### config.mk
export PLATFORM = asap7
export DESIGN_NAME = mod_n_counter
export DESIGN_NICKNAME = d
export VERILOG_FILES = /design/src/rtl/mod_n_counter_pkg.sv /design/src/rtl/mod_n_counter.sv
export SDC_FILE = /design/constraint.sdc
export NUM_CORES = 1
export LEC_CHECK = 0
export BUFFER_PORTS_ARGS = -buffer_cell BUFx2_ASAP7_75t_R
export CAP_MARGIN = 30
export CORE_AREA = 1 1 5.1 5.3
export CORNER = BC
export CTS_CLUSTER_DIAMETER = 20
export DETAILED_ROUTE_END_ITERATION = 10
export DIE_AREA = 0 0 6.1 6.3
export PLACE_DENSITY = 0.67
export SYNTH_ARGS = -nofsm -noshare
export SYNTH_HDL_FRONTEND = slang
export SYNTH_SLANG_ARGS = --single-unit
### constraint.sdc
# times in ps, capacitances in fF
create_clock -name Clk -period 229 [get_ports Clk]
set_clock_uncertainty 15 [all_clocks]
set_input_delay 45.8 -clock Clk [delete_from_list [all_inputs] [get_ports Clk]]
set_output_delay 45.8 -clock Clk [all_outputs]
set_load 10 [all_outputs]
### src/rtl/mod_n_counter_pkg.sv
// Shared timekeeping constants and the per-edge operation decode for mod_n_counter.
// Latency: none (constants and a pure function).
// Backpressure: not applicable.
package mod_n_counter_pkg;

  // Standard moduli and register widths for clock stages
  localparam int unsigned MOD_SEC  = 60;
  localparam int unsigned MOD_MIN  = 60;
  localparam int unsigned MOD_HR24 = 24;
  localparam int unsigned MOD_HR12 = 12;
  localparam int unsigned MOD_DAY  = 7;
  localparam int unsigned W_SEC    = 6;
  localparam int unsigned W_HR     = 5;
  localparam int unsigned W_DAY    = 3;

  // What a single clock edge does to the counter, already priority-resolved
  typedef enum logic [2:0] {
    OP_HOLD,    // disabled, or Up/Dn both equal
    OP_LOAD,    // in-range load
    OP_REJECT,  // out-of-range load: keep count, raise LD_ERR
    OP_UP,
    OP_DN
  } op_e;

  // Priority: Enable, then LD, then a single Up or Dn request
  function automatic op_e decode_op(input logic enable, input logic ld,
                                    input logic up, input logic dn,
                                    input logic ld_ok);
    op_e op;
    op = OP_HOLD;
    if (!enable)        op = OP_HOLD;
    else if (ld)        op = ld_ok ? OP_LOAD : OP_REJECT;
    else if (up && !dn) op = OP_UP;
    else if (dn && !up) op = OP_DN;
    return op;
  endfunction

endpackage

### src/rtl/mod_n_counter.sv
// Modulo-N up/down counter with range-checked load, wrap pulses and combinational TC for cascading.
// Latency: COUNT/CARRY/BORROW/LD_ERR update one edge after sampling; TC is same-cycle combinational.
// Backpressure: none; Enable=0 freezes the count and clears the wrap pulses.
module mod_n_counter
  import mod_n_counter_pkg::*;
#(
  parameter int unsigned MOD     = MOD_DAY,
  parameter int unsigned W       = W_DAY,
  parameter int unsigned RST_VAL = 0
) (
  input  logic         Clk,
  input  logic         Clr,
  input  logic         Enable,
  input  logic         LD,
  input  logic         Up,
  input  logic         Dn,
  input  logic [W-1:0] D,
  output logic [W-1:0] COUNT,
  output logic         TC,
  output logic         CARRY,
  output logic         BORROW,
  output logic         LD_ERR
);

  localparam logic [W-1:0] MAX_V = W'(MOD - 1);
  localparam logic [W-1:0] RST_V = W'(RST_VAL);

  // Refuse to build a counter that cannot hold its modulus or reset value
  generate
    if (((64'd1 << W) < 64'(MOD)) || (RST_VAL >= MOD) || (MOD < 2)) begin : g_param_err
      $fatal(1, "mod_n_counter: bad parameters MOD=%0d W=%0d RST_VAL=%0d", MOD, W, RST_VAL);
    end
  endgenerate

  logic at_max;
  logic at_zero;
  logic ld_ok;
  op_e  op;

  assign at_max  = (COUNT == MAX_V);
  assign at_zero = (COUNT == '0);
  assign ld_ok   = (D <= MAX_V);

  // Resolve input priority into a single operation for this edge
  always_comb begin
    op = decode_op(Enable, LD, Up, Dn, ld_ok);
  end

  // Terminal count: this edge will wrap, so the next stage may step with us
  assign TC = ((op == OP_UP) && at_max) || ((op == OP_DN) && at_zero);

  // Count state and flags; wrap pulses default low so they last one cycle
  always_ff @(posedge Clk or negedge Clr) begin
    if (!Clr) begin
      COUNT  <= RST_V;
      CARRY  <= 1'b0;
      BORROW <= 1'b0;
      LD_ERR <= 1'b0;
    end else begin
      CARRY  <= 1'b0;
      BORROW <= 1'b0;
      case (op)
        OP_LOAD: begin
          COUNT  <= D;
          LD_ERR <= 1'b0;
        end
        OP_REJECT: begin
          LD_ERR <= 1'b1;
        end
        OP_UP: begin
          if (at_max) begin
            COUNT <= '0;
            CARRY <= 1'b1;
          end else begin
            COUNT <= COUNT + 1'b1;
          end
        end
        OP_DN: begin
          if (at_zero) begin
            COUNT  <= MAX_V;
            BORROW <= 1'b1;
          end else begin
            COUNT <= COUNT - 1'b1;
          end
        end
        default: begin
        end
      endcase
    end
  end

endmodule

== Yosys cells after proc, flatten, opt, wreduce, memory -nomap -nowiden ==
Cells that the tools add are included.
Word-level totals
  register bits after elaboration: 6
  input bits: 9
  output and inout bits: 7
  word-level logic and storage cells: 35
Operators by class
  add/sub/neg operators: 2
  order comparisons: 1
  equality and inequality tests: 5
  multiplexer cells: 13
  reduce and logical (&&, ||, !) cells: 10
Operators by type and width (number)
  two-way mux 3 bit: 6
  one-hot mux 3 bit (3 select lines): 1
  == test 3 x 2 -> 1 bit, second input constant: 2
  == test 3 bit, second input constant: 2
  logical AND 1 bit: 4
  two-way mux 1 bit: 4
  adder 3 x 1 -> 3 bit, second input constant: 1
  == test 3 x 1 -> 1 bit, second input constant: 1
  less-or-equal comparator 3 bit, second input constant: 1
  logical NOT 3 bit: 1
  nonzero test 3 bit: 1
  subtractor 3 x 1 -> 3 bit, second input constant: 1
  logical NOT 1 bit: 2
  two-way mux 2 bit: 1
  one-hot mux 1 bit (2 select lines): 1
  nonzero test 2 bit: 1
  logical OR 1 bit: 1

== Logic depth before layout (Yosys ltp) ==
Gate-level depths: netlist (run 1).
  word-level depth: 9
  depth in mapped cells: 6

== Least setup slack after synthesis (run 1) ==
OpenSTA, ideal clock, no wires.
  path type: input to output
  start point: in Enable
  end point: out TC
  arrival: 151.2 ps
  setup slack: 17.0 ps
  stages on the path: 5
  path through: INVx2 -> OR4x2 -> INVx1 -> AND4x2 -> OR2x2
Between the ends
  word-level cells in the longest chain between the ends: 4
  elaborated cells between the ends (all ways): 6
RTL lines
  start, declared: RTL line mod_n_counter.sv:13  | input logic Enable,
  two-way mux 3 bit (*): RTL line mod_n_counter_pkg.sv:31  | if (!enable) op = OP_HOLD;
  == test 3 x 2 -> 1 bit / == test 3 bit (equally long branches): RTL line mod_n_counter.sv:50  | assign TC = ((op == OP_UP) && at_max) || ((op == OP_DN) && at_zero);
  logical AND 1 bit: RTL line mod_n_counter.sv:50
  logical OR 1 bit (*): RTL line mod_n_counter.sv:50
  end, declared: RTL line mod_n_counter.sv:19  | output logic TC,
Mark *: on every way between the ends. The rest lies on a longest branch, timed or not.

== Worst setup path after layout (run 1) ==
Ends and elaborated chain as after synthesis.

==> flow_summary.ini, run 1 <==
[cts]
htree_levels = 1
cts_root_buffer = BUFx2
postCtsSetupBuffers = 0
clkSinkCount = 6
clk_pin_slew_worst_paths_ps = 9
clk_path_buf_depth = 2
clk_latency_ps = 26
hold_buffers = 0
cts_tree = done
cts-buffers-inserted = 3

[critical_path]
regToRegSetupSlack_ps = 40
cp.required_ps = 168
path_max_fanout = 4
worstSetupStartpointType = input pin
crit_type = input pin to output pin
cp.arrival_ps = 165
end_kind = output pin
rr_startpoint = COUNT[0]$_DFFE_PN0P_
reg2reg_to = COUNT[1]$_DFFE_PN0P_
endpoint = TC
reg2reg_depth = 5
startpoint = Enable

[synth]
synth_cell_types = 28
syn_inst = 55
synth_seq_cells = 6
syn_avg_cell_area_um2 = 0.1251
yosys_warnings = 1
yosysSeqAreaShare = 0.3305
netlist_area_um2 = 6.882

[drt]
dr.max_layer_used = M5
drt_first_pass_iters = 2
drt_wl_total_um = 131
dr_wl_m4_um = 12
drtIter0Drc = 1
dr_total_vias = 564
antenna_left = 0
route.detailed.drc = 0
vias_per_cell = 5.127
wl_m3_um = 65
avgRoutedWirePerCell_um = 1.191
m2_length_um = 46

[finish]
fill_cells = 116
fin_nets = 91
design_area_um2 = 9.506
antenna_cells = 0
final_common_cell = BUFx2
fin_util = 0.5796
multi_input_area_um2 = 3.660
final_cell_mix = 17 x BUFx2, 8 x INVx1
stdcell_count = 110
syn2layout_area_growth_pct = 38.13
drive_above_1_share = 0.4875
ff_latch_area_um2 = 2.274

[die]
fp.dieH_um = 6.300
io_pins = 16
row_count = 15
core_area_um2 = 16.40
die_w_um = 6.100
initial_core_util = 0.4196
die_area_um2 = 38.43

[run]
drv_cap = 0

[power_and_ir_drop]
p_leak_nw = 4.875
switching_share = 0.4546
p_seq_frac = 0.305
internal-power_mw = 0.08508
p_clk_frac = 0.196
comb_power_share = 0.500
powerDensity_nw_per_um2 = 16410
p_sw_mw = 0.07092
ir_drop_uv = 3442
finalPower_mw = 0.1560

[grt]
grt-ovfl-total = 0
track_usage = 0.04719
grt_pass1_vias = 546
grt_start_max_net_pins = 10
grt_first_pass_wirelength_um = 222

[sta]
rsz0062_at_grt = no
finalSetupViolCount = 0
min_period_over_period = 0.9874
max_clock_freq_mhz = 4423
maxSlewHeadroom = 0.8090
tightest_slew_ps = 61.12
slew_violations = 0
whs_ps = 0.3631
hold_viol = 0
min_period_ps = 226.1

[placement]
portBuffers = 15
gp_congestion = 0.4687
dpl_cell_area_um2 = 9.200
place_hpwl_um = 111.9
numPlacedInstances = 107

[run_status]
status = finished clean

[min_path]
hold_class = input pin to asynchronous set/reset pin
-- area by class of cell --
type                    count  share of cell area
flip-flops and latches      6              0.2393
inverters                  11             0.05521
well taps                  30             0.09202
multi-input cells          33              0.3850
tie cells                   6             0.02761
repair buffers             21              0.1779
clock buffers               3             0.02301
-- repair_timing --
item,4_1_cts,5_1_grt
endpoints found under the setup margin,1,1
gates cloned,0,0
gates resized for setup,2,2
-- stage by stage --
step           setup slack [ps]  TNS, ps
4_1_cts                   1.179        0
5_1_grt                 0.03447        0
3_5_place_dp             -4.381   -4.381
2_1_floorplan             16.96        0
6_report                  2.895        0
3_3_place_gp             -3.537   -3.537
-- flip-flops by register name, indices dropped and copies added (netlist names) --
name and cells:
LD_ERR 1, CARRY 1, COUNT 3, BORROW 1
-- kinds of logic after synthesis --
| kind of cell | after synthesis | share of synthesized area |
|---|---|---|
| buf+inv | 15 | 0.1314 |
| flops | 6 | 0.3305 |
| compound gates | 15 | 0.2648 |
| xor+xnor | 1 | 0.02331 |
| simple gates | 17 | 0.2436 |
| other cells | 1 | 0.006356 |
-- worst min path at each step --
stage / endpoint / slack (ps) / depth (start not counted)
after floorplan: BORROW$_DFF_PN0_ / 14 / 0
after global placement: COUNT[1]$_DFFE_PN0P_ / 31 / 1
after detailed placement: COUNT[1]$_DFFE_PN0P_ / 32 / 1
after CTS: CARRY$_DFF_PN0_ / 0.3 / 1
after global routing: COUNT[1]$_DFFE_PN0P_ / 0.008 / 1
final: BORROW$_DFF_PN0_ / 0.4 / 1
-- cell usage after synthesis, drive strengths merged --
master	count	area, um^2
OA211	2	0.2333
INV	11	0.5103
AO32	1	0.1166
NAND3	1	0.1604
AOI22	2	0.2916
TIEHI	1	0.04374
OA21	3	0.3062
OA22	2	0.2916
NAND2	6	0.5249
AND4	1	0.1166
OR4	2	0.2187
OR5	1	0.1166
OAI21	2	0.2333
AOI21	1	0.1166
OAI22	1	0.1458
DFFASRHQN	6	2.274
AO21	1	0.08748
AND3	2	0.1895
OR2	1	0.08748
XNOR2	1	0.1604
OR3	2	0.1750
NOR2	1	0.08748
BUF	4	0.3937
-- critical path: stages --
cell and delay (ps):
BUFx2 12, INVx2 8, OR4x2 33, INVx1 7, AND4x2 26, OR2x2 16, BUFx6f 15
-- power groups by stage --
stage               Sequential, mW  Clock [mW]  Combinational [mW]
floorplan                   0.0410           0              0.0703
global placement            0.0481           0              0.0776
detailed placement          0.0482           0              0.0778
CTS                         0.0477      0.0307              0.0781
global route                0.0481      0.0320              0.0811
finish                      0.0475      0.0305              0.0780
-- layer usage --
layer | vias to the layer above | track usage
M2 | 305 | 0.08557
M5 | 0 | 0.03591
M1 | 231 | -
M3 | 22 | 0.08788
M6 | 0 | 0
M7 | - | 0
M4 | 6 | 0.02408
(Power assumes the default switching activity.)
==> run 2: changes to the inputs <==
--- a/config.mk
+++ b/config.mk
@@ -5,14 +5,14 @@
 export SDC_FILE = /design/constraint.sdc
 export NUM_CORES = 1
 export LEC_CHECK = 0
-export BUFFER_PORTS_ARGS = -buffer_cell BUFx2_ASAP7_75t_R
 export CAP_MARGIN = 30
 export CORE_AREA = 1 1 5.1 5.3
 export CORNER = BC
 export CTS_CLUSTER_DIAMETER = 20
 export DETAILED_ROUTE_END_ITERATION = 10
 export DIE_AREA = 0 0 6.1 6.3
-export PLACE_DENSITY = 0.67
+export DONT_BUFFER_PORTS = 1
+export PLACE_DENSITY = 0.58
 export SYNTH_ARGS = -nofsm -noshare
 export SYNTH_HDL_FRONTEND = slang
 export SYNTH_SLANG_ARGS = --single-unit
==> flow_summary.ini, run 2 (same netlist as run 1, synthesis figures left out) <==
[run_status]
status = finished clean

[placement]
place_hpwl_um = 98.70
gp_congestion = 0.4827
portBuffers = 0

[cts]
cts_root_buffer = BUFx2
clk_path_buf_depth = 2
clk_pin_slew_worst_paths_ps = 8
hold_buffers = 1
clk_latency_ps = 26
postCtsSetupBuffers = 0
htree_levels = 1
post_cts_resized = 0
cts_tree = done
cts-buffers-inserted = 3
clkSinkCount = 6

[drt]
drt_first_pass_iters = 1
wl_m3_um = 49
dr_total_vias = 508
vias_per_cell = 5.292
m2_length_um = 43
drt_wl_total_um = 116
avgRoutedWirePerCell_um = 1.208
drtIter0Drc = 0
antenna_left = 0
route.detailed.drc = 0
dr_wl_m4_um = 13

[finish]
fin_nets = 77
final_common_cell = INVx1
syn2layout_area_growth_pct = 21.82
drive_above_1_share = 0.3636
antenna_cells = 0
largest_reg_flops = 3
top_register = COUNT
final_cell_mix = 9 x INVx1, 6 x DFFASRHQNx1, 6 x TIEHIx1, 6 x NAND2x1
fill_cells = 106

[critical_path]
path_max_fanout = 9
crit_type = register to output pin
cp.required_ps = 168
end_kind = output pin
worstSetupStartpointType = register
cp.arrival_ps = 155

[die]
initial_core_util = 0.4196
io_pins = 16
row_count = 15
fp.dieH_um = 6.300
die_area_um2 = 38.43
die_w_um = 6.100
core_area_um2 = 16.40

[sta]
tightest_slew_ps = 69.17
slew_violations = 0
whs_ps = 9.580
maxSlewHeadroom = 0.7839
min_period_over_period = 0.9431
min_period_ps = 216.0
fin_tns_setup_ps = 0
hold_viol = 0
finalSetupViolCount = 0
max_clock_freq_mhz = 4630
rsz0062_at_grt = no

[power_and_ir_drop]
ir_drop_uv = 4205
p_leak_nw = 4.009
powerDensity_nw_per_um2 = 17380

[grt]
grt_pass1_vias = 474
grt_first_pass_wirelength_um = 186
grt-ovfl-total = 0
grt_start_max_net_pins = 10
track_usage = 0.03971

[min_path]
hold_class = input pin to register

[run]
drv_cap = 0
## run 2: cell type report
class / count / area (um^2) / area share
multi-input cells: 33 / 3.660 / 0.4365
flip-flops and latches: 6 / 2.274 / 0.2713
well taps: 30 / 0.8748 / 0.1043
repair buffers: 7 / 0.5832 / 0.06957
inverters: 11 / 0.5103 / 0.06087
tie cells: 6 / 0.2624 / 0.03130
clock buffers: 3 / 0.2187 / 0.02609
## run 2: worst paths after layout
kind | slack (ps) | depth (start not counted) | start | to
setup reg to reg | 37 | 6 | COUNT[0]$_DFFE_PN0P_ | COUNT[2]$_DFFE_PN0P_
max in group asynchronous | 176 | 2 | Clr | COUNT[0]$_DFFE_PN0P_
setup / recovery | 13 | 2 | COUNT[0]$_DFFE_PN0P_ | TC
hold / removal | 10 | 2 | D[1] | COUNT[1]$_DFFE_PN0P_
min in group asynchronous | 12 | 2 | Clr | COUNT[2]$_DFFE_PN0P_
hold reg to reg | 34 | 2 | LD_ERR$_DFFE_PN0P_ | LD_ERR$_DFFE_PN0P_
## run 2: through the flow
| step | utilization | total power, mW | instance area (um^2) | setup slack, ps | std cells |
|---|---|---|---|---|---|
| floorplan | - | 0.1113 | 7.100 | 16.96 | 60 |
| global placement | 0.4889 | 0.1151 | 8.019 | 22.96 | 91 |
| detailed placement | 0.4889 | 0.1151 | 8.019 | 22.79 | 91 |
| CTS | 0.5067 | 0.1460 | 8.311 | 14.11 | 95 |
| global route | 0.5111 | 0.1511 | 8.384 | 9.079 | 96 |
| finish | 0.5111 | 0.1457 | 8.384 | 13.02 | 96 |
## run 2: power by group
group | switching, mW | internal (mW)
Combinational | 0.0447 | 0.0233
Sequential | 0.00933 | 0.0385
Clock | 0.0125 | 0.0173
## run 2: routing by layer
layer	share of wire	vias up	track usage
M1	-	203	-
M5	0.086	0	0.03373
M3	0.42	33	0.06591
M4	0.11	11	0.02294
M6	0	0	0
M2	0.37	261	0.07668
M7	0	-	0
## run 2: worst max-delay path: stages, from the launching register on
cell and delay [ps]:
DFFASRHQNx1 64, AND4x2 35, OR2x2 27
==> run 3: changes to the inputs <==
--- a/config.mk
+++ b/config.mk
@@ -6,13 +6,15 @@
 export NUM_CORES = 1
 export LEC_CHECK = 0
 export CAP_MARGIN = 30
+export CELL_PAD_IN_SITES_DETAIL_PLACEMENT = 0
+export CELL_PAD_IN_SITES_GLOBAL_PLACEMENT = 1
 export CORE_AREA = 1 1 5.1 5.3
 export CORNER = BC
 export CTS_CLUSTER_DIAMETER = 20
 export DETAILED_ROUTE_END_ITERATION = 10
 export DIE_AREA = 0 0 6.1 6.3
 export DONT_BUFFER_PORTS = 1
-export PLACE_DENSITY = 0.58
+export PLACE_DENSITY = 0.72
 export SYNTH_ARGS = -nofsm -noshare
 export SYNTH_HDL_FRONTEND = slang
 export SYNTH_SLANG_ARGS = --single-unit
==> flow_summary.ini, run 3 (same netlist as run 1, synthesis figures left out) <==
[power_and_ir_drop]
comb_power_share = 0.466
p_sw_mw = 0.06763
p_seq_frac = 0.326
internal-power_mw = 0.07911
p_clk_frac = 0.209
switching_share = 0.4608
ir_drop_uv = 3471
powerDensity_nw_per_um2 = 17500
p_leak_nw = 4.009

[sta]
min_period_over_period = 0.9457
finalWorstSetupSlack_ps = 12.44
maxSlewHeadroom = 0.7845
slew_violations = 0
tightest_slew_ps = 68.96
whs_ps = 7.778
rsz0062_at_grt = no
max_clock_freq_mhz = 4618
hold_viol = 0
fin_tns_setup_ps = 0
min_period_ps = 216.6
finalSetupViolCount = 0

[finish]
antenna_cells = 0
top_register = COUNT
final_common_cell = INVx1
fin_nets = 77
drive_above_1_share = 0.3636
final_cell_mix = 9 x INVx1, 6 x DFFASRHQNx1, 6 x TIEHIx1, 6 x NAND2x1
design_area_um2 = 8.384
largest_reg_flops = 3
syn2layout_area_growth_pct = 21.82
stdcell_count = 96

[grt]
track_usage = 0.04164
grt-ovfl-total = 0
grt_pass1_vias = 453
grt_start_max_net_pins = 10
grt_first_pass_wirelength_um = 192

[critical_path]
path_depth = 2
worst_path_max_delay_cell = DFFASRHQNx1
cp.required_ps = 168
regToRegSetupSlack_ps = 37
reg2reg_depth = 6
worstSetupStartpointType = register
endpoint = TC
crit_type = register to output pin
critPathTopFamily = flip-flops
cp_num_buf_inv = 0
cp.arrival_ps = 156
rr_startpoint = COUNT[0]$_DFFE_PN0P_
startpoint = COUNT[0]$_DFFE_PN0P_
path_cells = AND4x2 -> OR2x2
critical_path.max_stage_delay_ps = 64
reg2reg_to = COUNT[2]$_DFFE_PN0P_
path_max_fanout = 9
end_kind = output pin

[cts]
clkSinkCount = 6
cts_root_buffer = BUFx2
hold_buffers = 2
cts-buffers-inserted = 3
htree_levels = 1
clk_pin_slew_worst_paths_ps = 9
clk_path_buf_depth = 2
postCtsSetupBuffers = 0
cts_tree = done
post_cts_resized = 0
clk_latency_ps = 26

[drt]
drt_wl_total_um = 121
dr_wl_m4_um = 14
drt_first_pass_iters = 1
dr_total_vias = 533
avgRoutedWirePerCell_um = 1.260
drtIter0Drc = 0
m2_length_um = 38
wl_m3_um = 54
vias_per_cell = 5.552
route.detailed.drc = 0
antenna_left = 0
dr.max_layer_used = M5

[die]
row_count = 15
io_pins = 16
core_area_um2 = 16.40
initial_core_util = 0.4196
die_area_um2 = 38.43
die_w_um = 6.100
fp.dieH_um = 6.300

[placement]
dpl_cell_area_um2 = 8.019
pre_cts_slack_ps = 22.35
numPlacedInstances = 91
portBuffers = 0
place_hpwl_um = 99.70
gp_congestion = 0.4932

[min_path]
holdPathStages = 2
hold_start = D[1]
hold_class = input pin to register

[run_status]
status = finished clean

[run]
drv_cap = 0
==> run 3: how the worst min path moves through the flow <==
| stage | end | slack [ps] |
|---|---|---|
| finish | COUNT[1]$_DFFE_PN0P_ | 8 |
| global route | COUNT[1]$_DFFE_PN0P_ | 7 |
| CTS | COUNT[1]$_DFFE_PN0P_ | 8 |
| detailed placement | LD_ERR$_DFFE_PN0P_ | 14 |
| global placement | LD_ERR$_DFFE_PN0P_ | 14 |
| floorplan | BORROW$_DFF_PN0_ | 14 |
==> run 3: final cells by class <==
| cell class | instances | area, um^2 |
|---|---|---|
| tap | 30 | 0.8748 |
| multi-input combinational | 33 | 3.660 |
| timing repair buffer | 7 | 0.5832 |
| inverter | 11 | 0.5103 |
| sequential | 6 | 2.274 |
| fill | 105 | 8.019 |
| clock buffer | 3 | 0.2187 |
| tie | 6 | 0.2624 |
==> run 3: metal layers <==
metal  global-route usage  up-vias
M7                      0        -
M6                      0        0
M5                0.04570        0
M4                0.01950       11
M3                0.06998       31
M2                0.07358      288
M1                      -      203
==> run 3: power by group through the flow <==
stage | registers (mW) | logic, mW | clock network [mW]
6_report | 0.0478 | 0.0683 | 0.0306
5_1_grt | 0.0484 | 0.0707 | 0.0336
4_1_cts | 0.0477 | 0.0685 | 0.0311
3_5_place_dp | 0.0481 | 0.0669 | 0
3_3_place_gp | 0.0483 | 0.0669 | 0
2_1_floorplan | 0.0410 | 0.0703 | 0
==> run 3: metrics by stage <==
step	power, mW	util
floorplan	0.1113	-
global placement	0.1152	0.4889
detailed placement	0.1149	0.4889
CTS	0.1472	0.5111
global route	0.1527	0.5111
finish	0.1467	0.5111
==> run 3: worst reg2reg max path, stage delays in order (launching register included) <==
cell,delay [ps]
DFFASRHQNx1,64
INVx2,14
BUFx3,23
NAND2x1,10
OA22x2,19
OA211x2,22
AOI22x1,11
